--- config.mk ---
export PLATFORM = ihp-sg13g2
export DESIGN_NAME = alu_cmd_issuer
export DESIGN_NICKNAME = d
export VERILOG_FILES = /design/src/rtl/tinyalu_pkg.sv /design/src/rtl/alu_cmd_fifo.sv /design/src/rtl/alu_cmd_issuer.sv
export SDC_FILE = /design/constraint.sdc
export NUM_CORES = 1
export LEC_CHECK = 0
export BUFFER_PORTS_ARGS = -buffer_cell sg13g2_buf_2
export CORE_ASPECT_RATIO = 0.9
export CORE_MARGIN = 24
export CORE_UTILIZATION = 55
export DETAILED_ROUTE_END_ITERATION = 10
export PLACE_DENSITY_LB_ADDON = 0.1
export SLEW_MARGIN = 20
export SYNTH_ARGS = -nofsm -noshare
export SYNTH_HDL_FRONTEND = slang
export SYNTH_HIERARCHICAL = 1
export SYNTH_SLANG_ARGS = --single-unit
--- constraint.sdc ---
create_clock -name clk -period 1.95 [get_ports clk]
set_input_delay 0.39 -clock clk [delete_from_list [all_inputs] [get_ports clk]]
set_output_delay 0.39 -clock clk [all_outputs]
set_load 0.05 [all_outputs]
--- src/rtl/tinyalu_pkg.sv ---
// -----------------------------------------------------------------------------
// tinyalu_pkg
// Shared types for the TinyALU command issuer: operation encoding, operand and
// result widths, and the queued command record.
// -----------------------------------------------------------------------------
package tinyalu_pkg;

  localparam int OP_W      = 3;
  localparam int OPERAND_W = 8;
  localparam int RESULT_W  = 16;

  typedef enum logic [OP_W-1:0] {
    no_op  = 3'd0,
    add_op = 3'd1,
    and_op = 3'd2,
    xor_op = 3'd3,
    mul_op = 3'd4
  } alu_op_e;

  typedef struct packed {
    alu_op_e              op;
    logic [OPERAND_W-1:0] a;
    logic [OPERAND_W-1:0] b;
  } alu_cmd_t;

endpackage

--- src/rtl/alu_cmd_fifo.sv ---
// -----------------------------------------------------------------------------
// alu_cmd_fifo
// DEPTH-entry synchronous FIFO of alu_cmd_t records. Pushes are refused while
// full even if a pop happens in the same cycle; a pushed entry is visible at
// the head no earlier than the cycle after the push.
//
// Ports
//   clk         rising-edge clock
//   reset       synchronous active-high reset (empties the queue)
//   push_i      write request (ignored when full_o)
//   push_data_i command to write
//   pop_i       read request (ignored when empty_o)
//   pop_data_o  head entry
//   full_o      queue holds DEPTH entries
//   empty_o     queue holds no entries
// -----------------------------------------------------------------------------
module alu_cmd_fifo
  import tinyalu_pkg::*;
#(
  parameter int DEPTH = 4
) (
  input  logic     clk,
  input  logic     reset,
  input  logic     push_i,
  input  alu_cmd_t push_data_i,
  input  logic     pop_i,
  output alu_cmd_t pop_data_o,
  output logic     full_o,
  output logic     empty_o
);

  localparam int PTR_W = $clog2(DEPTH);
  localparam int CNT_W = PTR_W + 1;

  alu_cmd_t         mem_q [DEPTH];
  logic [PTR_W-1:0] wr_ptr_q;
  logic [PTR_W-1:0] rd_ptr_q;
  logic [CNT_W-1:0] count_q;
  logic             do_push;
  logic             do_pop;

  assign full_o     = (count_q == CNT_W'(DEPTH));
  assign empty_o    = (count_q == '0);
  assign do_push    = push_i && !full_o;
  assign do_pop     = pop_i && !empty_o;
  assign pop_data_o = mem_q[rd_ptr_q];

  // NOTE: sequential state uses non-blocking (<=) so every register samples
  // the pre-edge values of the others, independent of statement order.
  always_ff @(posedge clk) begin
    if (reset) begin
      wr_ptr_q <= '0;
      rd_ptr_q <= '0;
      count_q  <= '0;
    end else begin
      // DEPTH is a power of two, so the pointers wrap naturally.
      if (do_push) wr_ptr_q <= wr_ptr_q + PTR_W'(1);
      if (do_pop)  rd_ptr_q <= rd_ptr_q + PTR_W'(1);
      case ({do_push, do_pop})
        2'b10:   count_q <= count_q + CNT_W'(1);
        2'b01:   count_q <= count_q - CNT_W'(1);
        default: count_q <= count_q;
      endcase
    end
  end

  // NOTE: the storage array is deliberately not reset; the pointers and count
  // define which entries are valid, and a reset-free array maps to plain RAM.
  always_ff @(posedge clk) begin
    if (do_push) mem_q[wr_ptr_q] <= push_data_i;
  end

endmodule

--- src/rtl/alu_cmd_issuer.sv ---
// -----------------------------------------------------------------------------
// alu_cmd_issuer
// Queues ALU commands and issues them one at a time to a TinyALU, waiting for
// alu_done (bounded by TIMEOUT cycles) and returning a one-cycle response.
// no_op commands are answered directly with result 0 and never reach the ALU.
//
// Ports
//   clk, reset                 clock, synchronous active-high reset
//   cmd_valid/cmd_ready        command handshake (cmd_ready = queue not full)
//   cmd_op, cmd_a, cmd_b       command operation and operands
//   alu_start, alu_op/a/b      TinyALU request (op/a/b read 0 while idle)
//   alu_done, alu_result       TinyALU completion and result
//   rsp_valid                  one-cycle response strobe, no backpressure
//   rsp_result/op/timeout      response payload
//   stat_issued, stat_timeouts saturating counters, only when
//                              TINYALU_CMD_STATS_EN is defined
// -----------------------------------------------------------------------------
module alu_cmd_issuer
  import tinyalu_pkg::*;
#(
  parameter int DEPTH   = 4,
  parameter int TIMEOUT = 16
) (
  input  logic                 clk,
  input  logic                 reset,
  input  logic                 cmd_valid,
  output logic                 cmd_ready,
  input  logic [OPERAND_W-1:0] cmd_a,
  input  logic [OPERAND_W-1:0] cmd_b,
  input  logic [OP_W-1:0]      cmd_op,
  output logic                 alu_start,
  output logic [OP_W-1:0]      alu_op,
  output logic [OPERAND_W-1:0] alu_a,
  output logic [OPERAND_W-1:0] alu_b,
  input  logic                 alu_done,
  input  logic [RESULT_W-1:0]  alu_result,
  output logic                 rsp_valid,
  output logic [RESULT_W-1:0]  rsp_result,
  output logic [OP_W-1:0]      rsp_op,
  output logic                 rsp_timeout
`ifdef TINYALU_CMD_STATS_EN
  ,
  output logic [15:0]          stat_issued,
  output logic [15:0]          stat_timeouts
`endif
);

  typedef enum logic [1:0] {IDLE, ISSUE, WAIT, RESP} state_e;

  localparam int TMO_W = $clog2(TIMEOUT + 1);
  localparam logic [TMO_W-1:0] TMO_LAST = TMO_W'(TIMEOUT - 1);

  state_e               state_q;
  alu_op_e              hold_op_q;
  logic [TMO_W-1:0]     tmo_cnt_q;
  logic                 alu_start_q;
  logic [OP_W-1:0]      alu_op_q;
  logic [OPERAND_W-1:0] alu_a_q;
  logic [OPERAND_W-1:0] alu_b_q;
  logic                 rsp_valid_q;
  logic [RESULT_W-1:0]  rsp_result_q;
  logic [OP_W-1:0]      rsp_op_q;
  logic                 rsp_timeout_q;

  alu_cmd_t push_cmd;
  alu_cmd_t head_cmd;
  logic     fifo_full;
  logic     fifo_empty;
  logic     pop;

  assign push_cmd  = '{op: alu_op_e'(cmd_op), a: cmd_a, b: cmd_b};
  assign cmd_ready = !fifo_full;
  assign pop       = (state_q == IDLE) && !fifo_empty;

  alu_cmd_fifo #(.DEPTH(DEPTH)) u_fifo (
    .clk        (clk),
    .reset      (reset),
    .push_i     (cmd_valid),
    .push_data_i(push_cmd),
    .pop_i      (pop),
    .pop_data_o (head_cmd),
    .full_o     (fifo_full),
    .empty_o    (fifo_empty)
  );

  always_ff @(posedge clk) begin
    if (reset) begin
      state_q       <= IDLE;
      hold_op_q     <= no_op;
      tmo_cnt_q     <= '0;
      alu_start_q   <= 1'b0;
      alu_op_q      <= '0;
      alu_a_q       <= '0;
      alu_b_q       <= '0;
      rsp_valid_q   <= 1'b0;
      rsp_result_q  <= '0;
      rsp_op_q      <= '0;
      rsp_timeout_q <= 1'b0;
    end else begin
      rsp_valid_q <= 1'b0;
      case (state_q)
        IDLE: begin
          if (pop) begin
            hold_op_q <= head_cmd.op;
            if (head_cmd.op == no_op) begin
              rsp_valid_q   <= 1'b1;
              rsp_result_q  <= '0;
              rsp_op_q      <= no_op;
              rsp_timeout_q <= 1'b0;
              state_q       <= RESP;
            end else begin
              // Request goes out with the transition so it is already
              // visible to the ALU throughout ISSUE.
              alu_start_q <= 1'b1;
              alu_op_q    <= head_cmd.op;
              alu_a_q     <= head_cmd.a;
              alu_b_q     <= head_cmd.b;
              state_q     <= ISSUE;
            end
          end
        end
        ISSUE: begin
          tmo_cnt_q <= '0;
          state_q   <= WAIT;
        end
        WAIT: begin
          // alu_done wins over a timeout expiring in the same cycle.
          if (alu_done || (tmo_cnt_q == TMO_LAST)) begin
            alu_start_q   <= 1'b0;
            alu_op_q      <= '0;
            alu_a_q       <= '0;
            alu_b_q       <= '0;
            rsp_valid_q   <= 1'b1;
            rsp_result_q  <= alu_done ? alu_result : '0;
            rsp_op_q      <= hold_op_q;
            rsp_timeout_q <= !alu_done;
            state_q       <= RESP;
          end else begin
            tmo_cnt_q <= tmo_cnt_q + TMO_W'(1);
          end
        end
        RESP: state_q <= IDLE;
        default: state_q <= IDLE;
      endcase
    end
  end

  assign alu_start   = alu_start_q;
  assign alu_op      = alu_op_q;
  assign alu_a       = alu_a_q;
  assign alu_b       = alu_b_q;
  assign rsp_valid   = rsp_valid_q;
  assign rsp_result  = rsp_result_q;
  assign rsp_op      = rsp_op_q;
  assign rsp_timeout = rsp_timeout_q;

`ifdef TINYALU_CMD_STATS_EN
  logic        issue_evt;
  logic        tmo_evt;
  logic [15:0] stat_issued_q;
  logic [15:0] stat_timeouts_q;

  assign issue_evt = pop && (head_cmd.op != no_op);
  assign tmo_evt   = (state_q == WAIT) && !alu_done && (tmo_cnt_q == TMO_LAST);

  always_ff @(posedge clk) begin
    if (reset) begin
      stat_issued_q   <= '0;
      stat_timeouts_q <= '0;
    end else begin
      if (issue_evt && (stat_issued_q != 16'hFFFF))
        stat_issued_q <= stat_issued_q + 16'd1;
      if (tmo_evt && (stat_timeouts_q != 16'hFFFF))
        stat_timeouts_q <= stat_timeouts_q + 16'd1;
    end
  end

  assign stat_issued   = stat_issued_q;
  assign stat_timeouts = stat_timeouts_q;
`else
  // Statistics disabled: no counters and no stat ports are built.
`endif

endmodule
==> flow_summary.json, run 1 <==
{
  "cts_htree_levels": 5,
  "netlist_area_um2": 11300,
  "detailedRoute.firstIterationViolations": 197,
  "remaining_drc_errors": 0,
  "post_synth_inst_count": 466,
  "final_std_cells_w_o_fill": 750,
  "chip_width_um": 199,
  "achievable-frequency_mhz": 626,
  "max_stage_delay_ps": 330,
  "number_of_placed_cells_counting_well_taps": 693,
  "arrival_time_of_data_at_the_critical_path_endpoint_ps": 1850,
  "timing.hold.ws_ps": 232,
  "main_flop_type_after_synthesis": "sg13g2_dfrbpq_1",
  "highest_delay_cell_along_the_critical_path": "sg13g2_mux4_1",
  "synth_top_area_share_pct": 59.2,
  "layout-area-overhead-vs-synth_pct": 28.0,
  "grtUsageTotal_pct": 7.48,
  "cts_setup_buffers": 0,
  "total_length_of_routed_wires_mm": 20.0,
  "tritoncts.num_buffers": 49,
  "crit_path_cell_trace": "mux4_1, nor3_2, buf_1, and2_1, nor4_2, buf_1, a21o_1",
  "vias_per_cell": 5.47,
  "cts_hold_repair.buffers": 0,
  "setup_repair_after_global_routing_missed_its_margin": "no",
  "dpl.hpwl_mm": 14.9,
  "rows": 35,
  "crit_path_end_kind": "flip-flop",
  "cts_max_path_buffers": 3,
  "fp.coreArea_um2": 19900,
  "min-delay-path-class": "in -> reg",
  "number_of_global_route_vias_before_repair": 4465,
  "synth-seq-area-share_pct": 59.2,
  "grt_antenna_before_repair": 0,
  "cts.root.buffer_cell": "sg13g2_buf_8",
  "drt_pre_antenna_iters": 5,
  "postRouteAntennaNets": 0,
  "drv_fanout": 1,
  "clk_pin_slew_ps": 30,
  "leakage_nw": 460,
  "die_area_um2": 36500,
  "final.min_clock_period_ps": 1600,
  "run_status": "finished with violations",
  "timing.final.crit_share_pct": 81.9,
  "globalRoute.totalOverflow": 0,
  "failing_checks": "fanout limit",
  "grt_pass1_wl_mm": 31.2,
  "yosys.area.top_type": "sg13g2_dfrbpq_1",
  "skew_ps": 18.6,
  "ir_drop_mv": 5.60,
  "gpl.final_weighted_congestion": 0.555,
  "antenna_cells_inserted": 0,
  "timing.max_slew.rel_slack_pct": 82.2,
  "port_buffers": 80,
  "worstPathMaxFanout": 8,
  "hold_viol_final": 0,
  "cp_common_cell": "sg13g2_buf_1",
  "clkSinkCount": 136,
  "drive_above_1_share_pct": 19.1,
  "post_cts_resize_count": 0,
  "total_power_density_per_cell_area_nw_per_um2": 636,
  "tritoncts": "done",
  "finalMaxSlewViolations": 0,
  "tap-cell-count": 0,
  "hold_start": "reset",
  "initial_utilization_pct": 56.5,
  "syn_avg_cell_area_um2": 24.2,
  "synthesis.yosys.warnings": 4,
  "netlist_top_cells_area": "sg13g2_dfrbpq_1 59%, sg13g2_mux2_1 13%, sg13g2_mux4_1 6.4%",
  "vias": 4100,
  "final_cell_mix": "136 x sg13g2_dfrbpq_1, 136 x sg13g2_tiehi, 84 x sg13g2_buf_2, 78 x sg13g2_mux2_1, 39 x sg13g2_and2_1",
  "grt_start_max_net_pins": 17,
  "worst_skew_pair.late_latency_ps": 370,
  "total_setup_violations_reported_at_the_end_of_the_flow": 0,
  "max_cap_violations": 0,
  "ios": 81,
  "worst_ep_required_time_ps": 2200,
  "chipHeight_um": 184,
  "final.setup.tns_ps": 0,
  "critPathBufInv": 2,
  "cp-start-kind": "flip-flop",
  "criticalPathCategory": "reg -> reg",
  "synthesized_flop_and_latch_total": 136,
  "layout_nets": 783,
  "avgRoutedWirePerCell_um": 26.6,
  "synth.distinct_cells": 34,
  "cell_family_with_most_cp_delay": "simple AND/OR/NAND/NOR gates",
  "worst-slew-pin-transition_ps": 447
}
logic make-up (layout without fill, tap and decap cells):
logic type | count (synthesis) | count (layout) | share of synthesized area [%]
flops | 136 | 136 | 59.2
simple gates | 128 | 128 | 10.9
mux | 97 | 97 | 19.0
compound gates | 65 | 65 | 6.40
buf+inv | 35 | 185 | 4.03
xor+xnor | 3 | 3 | 0.387
other cells | 2 | 136 | 0.129
metal layers:
metal | wire [um] | up-vias | GRT usage, %
Metal5 | 0 | - | 0
Metal2 | 10700 | 1831 | 18.4
Metal4 | 250 | 0 | 0
Metal1 | - | 2219 | -
Metal3 | 9010 | 50 | 12.2
path summary, 6_finish.rpt:
check                                 endpoint  slack, ps  cells past startpoint
worst max-delay path            rsp_result[13]        350                      7
worst min-delay path              hold_op_q[2]        230                      2
worst max register to register  rsp_result[13]        350                      7
worst min register to register    hold_op_q[0]        300                      2
Yosys cell counts, types with 3 or more instances:
cell type,n
sg13g2_a21o_1,32
sg13g2_nand3_1,3
sg13g2_nor3_1,13
sg13g2_nor2_1,15
sg13g2_buf_8,8
sg13g2_nand3b_1,3
sg13g2_nor2b_1,12
sg13g2_dfrbpq_1,136
sg13g2_nor4_1,5
sg13g2_mux4_1,19
sg13g2_or3_1,6
sg13g2_nand4_1,3
sg13g2_buf_1,4
sg13g2_a21oi_1,13
sg13g2_and2_1,39
sg13g2_inv_1,11
sg13g2_mux2_1,78
sg13g2_nor4_2,3
sg13g2_buf_2,4
sg13g2_nand2_1,9
sg13g2_buf_4,6
sg13g2_nand2b_1,10
sg13g2_a22oi_1,5
sg13g2_o21ai_1,14
worst register-to-register path, delay by kind of cell (launching register included):
| family | cells | stage delay [ps] |
|---|---|---|
| compound gates | 1 | 150 |
| buf+inv | 2 | 360 |
| flops | 1 | 290 |
| mux | 1 | 330 |
| simple gates | 3 | 370 |
registers in the layout, indices dropped and copies added, names as in the netlist, 2 cells and up, named ones only:
register / flops
alu_a: 8
alu_b: 8
alu_op: 3
hold_op_q: 3
rsp_op: 3
rsp_result: 16
state_q: 2
tmo_cnt_q: 5
u_fifo/count_q: 3
u_fifo/mem_q: 76
u_fifo/rd_ptr_q: 2
u_fifo/wr_ptr_q: 2
where the power goes:
group	switching, mW	internal (mW)
combinational	0.464	0.499
sequential	0.212	4.55
clock	1.01	2.44
total	1.68	7.48
stage by stage:
step	power (mW)	utilization (%)	cell area [um2]	setup WS [ps]
detailed placement	5.74	64.5	12900	349
finish	9.17	72.3	14400	352
global placement	5.70	64.5	12900	357
floorplan	5.47	-	12200	361
global route	9.47	72.3	14400	234
CTS	9.20	72.3	14400	353
layout make-up:
type	instances	area, um2
Clock buffer	49	1500
Timing Repair Buffer	116	1020
Inverter	12	67.1
Tie cell	136	987
Sequential cell	136	6660
Clock inverter	8	43.5
Fill cell	819	5530
Multi-Input combinational cell	293	4130
Note: power is estimated with default switching activity, not from simulation.
==> inputs of run 2 (changes only) <==
--- a/config.mk
+++ b/config.mk
@@ -8,7 +8,7 @@
 export BUFFER_PORTS_ARGS = -buffer_cell sg13g2_buf_2
 export CORE_ASPECT_RATIO = 0.9
 export CORE_MARGIN = 24
-export CORE_UTILIZATION = 55
+export CORE_UTILIZATION = 52
 export DETAILED_ROUTE_END_ITERATION = 10
 export PLACE_DENSITY_LB_ADDON = 0.1
 export SLEW_MARGIN = 20
==> constraint.sdc (replaced) <==
create_clock -name clk -period 1.3 [get_ports clk]
set_input_delay 0.26 -clock clk [delete_from_list [all_inputs] [get_ports clk]]
set_output_delay 0.26 -clock clk [all_outputs]
set_load 0.05 [all_outputs]
==> run 2 against run 1 <==
Compared with the run above: the run still ends with fanout limit unresolved; first-iteration DRC count increased by 27%; sequential cell count is the same; register-to-register slack worse by 350 ps; die area up 4.3%; largest cell class unchanged.
==> flow_summary.json, run 2 (same netlist as run 1, synthesis figures left out) <==
{
  "layout_commonest_cell": "sg13g2_tiehi",
  "final_cell_mix": "136 x sg13g2_tiehi, 134 x sg13g2_dfrbpq_1, 89 x sg13g2_buf_2, 78 x sg13g2_mux2_1, 50 x sg13g2_buf_8",
  "dpl.hpwl_mm": 15.0,
  "postRouteAntennaNets": 0,
  "layout-area-overhead-vs-synth_pct": 34.1,
  "worst_ep_required_time_ps": 1550,
  "drt_pre_antenna_iters": 4,
  "hold_start": "reset",
  "fp.coreArea_um2": 21100,
  "final.min_clock_period_ps": 1300,
  "number_of_global_route_vias_before_repair": 4816,
  "number_of_placed_cells_counting_well_taps": 720,
  "total_setup_violations_reported_at_the_end_of_the_flow": 0,
  "ir_drop_mv": 13.1,
  "port_buffers": 80,
  "cell_family_with_most_cp_delay": "simple AND/OR/NAND/NOR gates",
  "arrival_time_of_data_at_the_critical_path_endpoint_ps": 1540,
  "clkSinkCount": 136,
  "top_register": "u_fifo/mem_q",
  "achievable-frequency_mhz": 771,
  "vias_per_cell": 5.51,
  "rows": 36,
  "avgRoutedWirePerCell_um": 25.9,
  "initial_utilization_pct": 53.4,
  "grt_start_max_net_pins": 17,
  "vias": 4310,
  "die_area_um2": 38100,
  "max_stage_delay_ps": 270,
  "min-delay-path-class": "in -> reg",
  "grt_pass1_wl_mm": 32.4,
  "ios": 81,
  "total_length_of_routed_wires_mm": 20.2,
  "setup_repair_after_global_routing_missed_its_margin": "yes",
  "worst-slew-pin-transition_ps": 310,
  "chipHeight_um": 188,
  "grtUsageTotal_pct": 7.29,
  "cts_hold_repair.buffers": 0,
  "criticalPathCategory": "reg -> reg",
  "critPathBufInv": 3,
  "tap-cell-count": 0,
  "failing_checks": "fanout limit",
  "antenna_cells_inserted": 0,
  "leakage_nw": 503,
  "reg2reg_setup_slack_ps": 3,
  "finalMaxSlewViolations": 0,
  "timing.hold.ws_ps": 66.7,
  "tritoncts": "done",
  "max_cap_violations": 0,
  "grt_antenna_before_repair": 0,
  "chip_width_um": 203,
  "clk_pin_slew_ps": 30,
  "timing.final.crit_share_pct": 99.7,
  "cts_htree_levels": 5,
  "cp-start-kind": "flip-flop",
  "largest_register_ff_count": 76,
  "timing.max_slew.rel_slack_pct": 87.6,
  "detailedRoute.firstIterationViolations": 250,
  "worstPathMaxFanout": 8,
  "layout_nets": 815,
  "total_power_density_per_cell_area_nw_per_um2": 922,
  "run_status": "finished with violations",
  "final_std_cells_w_o_fill": 782,
  "cts_max_path_buffers": 3,
  "worst_skew_pair.late_latency_ps": 360,
  "cts.root.buffer_cell": "sg13g2_buf_8",
  "globalRoute.totalOverflow": 0,
  "gpl.final_weighted_congestion": 0.536,
  "highest_delay_cell_along_the_critical_path": "sg13g2_mux4_1",
  "crit_path_end_kind": "flip-flop",
  "drv_fanout": 1,
  "tritoncts.num_buffers": 49,
  "skew_ps": 7.83,
  "crit_path_cell_trace": "mux4_1, nor3_2, buf_2, nor4_2, buf_8, buf_16, and2_1, a21o_1",
  "drive_above_1_share_pct": 23.0,
  "remaining_drc_errors": 0,
  "hold_viol_final": 0
}
==> run 2: routing by layer <==
metal   wire length (um)  global-route usage, %  vias up
Metal1                 -                      -     2288
Metal2             11600                   18.5     1984
Metal3              8420                   11.4       38
Metal4               181                      0        0
Metal5                 0                      0        -
==> run 2: final timing paths <==
kind,end,cells after the start
min,hold_op_q[1],2
max reg2reg,alu_a[3],8
min reg2reg,rsp_op[0],2
max,alu_a[3],8
==> run 2: where the power goes <==
part | total (mW) | switching [mW] | internal [mW]
registers | 7.12 | 0.303 | 6.82
clock network | 5.15 | 1.50 | 3.66
logic | 1.64 | 0.740 | 0.903
==> run 2: area by class of cell <==
| type | count | area [um2] |
|---|---|---|
| flip-flops and latches | 136 | 6670 |
| fillers | 893 | 6000 |
| multi-input cells | 293 | 4170 |
| repair buffers | 148 | 1660 |
| clock buffers | 49 | 1500 |
| tie cells | 136 | 987 |
| inverters | 12 | 70.8 |
| clock inverters | 8 | 43.5 |
==> run 2: what timing repair did <==
action | 4_1_cts | 5_1_grt
resized for setup | 3 | 15
pin swaps | 1 | 16
setup buffers | 0 | 6
endpoints found under the setup margin | 42 | 72
==> run 2: worst register-to-register path, stage delays in order, from the launching register on <==
cell	delay, ps
sg13g2_dfrbpq_2	230
sg13g2_mux4_1	270
sg13g2_nor3_2	160
sg13g2_buf_2	130
sg13g2_nor4_2	50
sg13g2_buf_8	90
sg13g2_buf_16	80
sg13g2_and2_1	80
sg13g2_a21o_1	100
==> run 2: stage by stage <==
step	setup TNS, ps	cell area, um2	util [%]	total power, mW	worst slack (ps)
finish	0	15100	71.6	13.9	3.29
global route	-677	15100	71.6	14.4	-53.7
CTS	0	14900	70.7	13.9	2.69
detailed placement	-2370	13400	63.3	8.73	-75.8
global placement	-895	13400	63.3	8.68	-48.6
floorplan	-1610	12300	-	8.21	-118
==> inputs of run 3 (changes only) <==
--- a/config.mk
+++ b/config.mk
@@ -7,7 +7,6 @@
 export LEC_CHECK = 0
 export BUFFER_PORTS_ARGS = -buffer_cell sg13g2_buf_2
 export CORE_ASPECT_RATIO = 0.9
-export CORE_MARGIN = 24
 export CORE_UTILIZATION = 52
 export DETAILED_ROUTE_END_ITERATION = 10
 export PLACE_DENSITY_LB_ADDON = 0.1
==> run 3 against run 2 <==
Compared with the run above: the flow finishes with violations (fanout limit, setup timing); final cell count rose by 0.90%; critical path type unchanged; highest routed layer unchanged; via count fell by 2.3%; combinational power barely moved; first-iteration DRC count fell by 17%; global-route usage rose by 0.74 points; largest power group unchanged; register-to-register slack got worse by 60 ps; utilization fell by 0.15 points; sequential cell count did not move; total power rose by 0.14%.
==> flow_summary.json, run 3 (same netlist as run 1, synthesis figures left out) <==
{
  "number_of_placed_cells_counting_well_taps": 718,
  "dpl.hpwl_mm": 14.2,
  "globalRoute.totalOverflow": 0,
  "setup_repair_after_global_routing_missed_its_margin": "yes",
  "crit_path_cell_trace": "mux4_1, nor3_2, buf_8, and2_1, nor4_2, buf_2, buf_4, a21o_1",
  "timing.final.crit_share_pct": 104,
  "vias_per_cell": 5.34,
  "grt_start_max_net_pins": 17,
  "postRouteAntennaNets": 0,
  "port_buffers": 80,
  "tritoncts": "done",
  "total_length_of_routed_wires_mm": 19.3,
  "run_status": "finished with violations",
  "total_power_density_per_cell_area_nw_per_um2": 928,
  "worstPathMaxFanout": 8,
  "final_std_cells_w_o_fill": 789,
  "worst_skew_pair.late_latency_ps": 370,
  "reg2reg_setup_slack_ps": -60,
  "highest_delay_cell_along_the_critical_path": "sg13g2_mux4_1",
  "total_setup_violations_reported_at_the_end_of_the_flow": 29,
  "clk_pin_slew_ps": 30,
  "finalMaxSlewViolations": 0,
  "ir_drop_mv": 21.3,
  "number_of_global_route_vias_before_repair": 4611,
  "tap-cell-count": 0,
  "gpl.final_weighted_congestion": 0.467,
  "cts_htree_levels": 5,
  "fillers": 915,
  "placement.cell_area_um2": 13200,
  "crit_path_end_kind": "flip-flop",
  "hold_start": "reset",
  "tritoncts.num_buffers": 49,
  "timing.max_slew.rel_slack_pct": 87.8,
  "max_stage_delay_ps": 270,
  "finalWorstSetupSlack_ps": -57.2,
  "skew_ps": 6.93,
  "remaining_drc_errors": 0,
  "arrival_time_of_data_at_the_critical_path_endpoint_ps": 1610,
  "layout_commonest_cell": "sg13g2_tiehi",
  "cell_family_with_most_cp_delay": "buffers and inverters",
  "grt_antenna_before_repair": 0,
  "cts.root.buffer_cell": "sg13g2_buf_8",
  "chip_width_um": 190,
  "final_cell_mix": "136 x sg13g2_tiehi, 133 x sg13g2_dfrbpq_1, 96 x sg13g2_buf_2, 78 x sg13g2_mux2_1, 44 x sg13g2_buf_8",
  "die_area_um2": 33200,
  "worst_ep_required_time_ps": 1550,
  "avgRoutedWirePerCell_um": 24.5,
  "cp-start-kind": "flip-flop",
  "vias": 4210,
  "drv_fanout": 1,
  "drt_pre_antenna_iters": 4,
  "worst-slew-pin-transition_ps": 306,
  "clkSinkCount": 136,
  "detailedRoute.firstIterationViolations": 208,
  "critPathBufInv": 3,
  "report.power.total_mw": 13.9,
  "grt_pass1_wl_mm": 30.9,
  "max_cap_violations": 0,
  "final_util_pct": 71.4,
  "fp.coreArea_um2": 21000,
  "achievable-frequency_mhz": 737,
  "rows": 36,
  "criticalPathCategory": "reg -> reg",
  "min-delay-path-class": "in -> reg",
  "failing_checks": "fanout limit, setup timing",
  "cts_max_path_buffers": 3,
  "final.min_clock_period_ps": 1360,
  "largest_register_ff_count": 76,
  "final.setup.tns_ps": -773,
  "r2r_cells": 8,
  "r2r_end": "rsp_result[11]",
  "timing.hold.worst_endpoint": "u_fifo/count_q[0]",
  "drive_above_1_share_pct": 23.2,
  "initial_utilization_pct": 53.5,
  "grtUsageTotal_pct": 8.03,
  "cts_hold_repair.buffers": 0,
  "leakage_nw": 495,
  "layout-area-overhead-vs-synth_pct": 33.4,
  "chipHeight_um": 175,
  "fin_area_um2": 15000,
  "ios": 81,
  "min_delay_path_depth": 2,
  "layout_nets": 822,
  "hold_viol_final": 0,
  "top_register": "u_fifo/mem_q",
  "antenna_cells_inserted": 0
}
run 3: cell count changes in the layout (fill, tap and decap cells not counted), sizes merged:
| cell | previous run | this run |
|---|---|---|
| buf | 197 | 204 |
run 3: area by class of cell:
type                    instances  area, um2  area share, %
clock inverters                 8       43.5          0.290
multi-input cells             293       4170           27.7
repair buffers                155       1580           10.5
tie cells                     136        987           6.57
flip-flops and latches        136       6670           44.4
clock buffers                  49       1500           10.0
inverters                      12       70.8          0.471
run 3: worst register-to-register path, stage by stage (launching register included):
cell and delay [ps]:
sg13g2_dfrbpq_2 230, sg13g2_mux4_1 270, sg13g2_nor3_2 150, sg13g2_buf_8 110
sg13g2_and2_1 100, sg13g2_nor4_2 50, sg13g2_buf_2 120, sg13g2_buf_4 100
sg13g2_a21o_1 110
run 3: how the worst max path moves through the flow:
stage	depth (start not counted)	from	slack [ps]	end
2_1_floorplan	7	flip-flop	-120	alu_a[0]
3_3_place_gp	7	u_fifo/count_q[0]	-110	alu_a[7]
3_5_place_dp	7	flip-flop	-100	alu_b[3]
4_1_cts	7	flip-flop	-70	alu_a[4]
5_1_grt	8	flip-flop	-150	rsp_result[11]
6_report	8	flip-flop	-60	rsp_result[11]
run 3: repair_timing:
item                       CTS  global route
hold endpoints to repair     0             0
setup buffers                9             9
resized for setup            5            14
pin swaps                   27             9
setup endpoints to repair   51            40
run 3: metrics by stage:
step / hold WS, ps / setup WS, ps
2_1_floorplan: 279 / -118
3_3_place_gp: 297 / -112
3_5_place_dp: 301 / -98.9
4_1_cts: 76.7 / -72.5
5_1_grt: 81.7 / -147
6_report: 108 / -57.2
run 3: per-layer routing:
metal | wire [um] | vias up | track usage, % | part of all wire, %
Metal3 | 8000 | 44 | 12.2 | 41
Metal2 | 11100 | 1864 | 20.8 | 58
Metal1 | - | 2302 | - | -
Metal5 | 0 | - | 0 | 0
Metal4 | 201 | 0 | 0.134 | 1.0
run 3: power breakdown:
part	total (mW)	internal (mW)	switching (mW)
Combinational	1.62	0.892	0.727
Sequential	7.12	6.82	0.303
Clock	5.20	3.66	1.54
Total	13.9	11.4	2.57
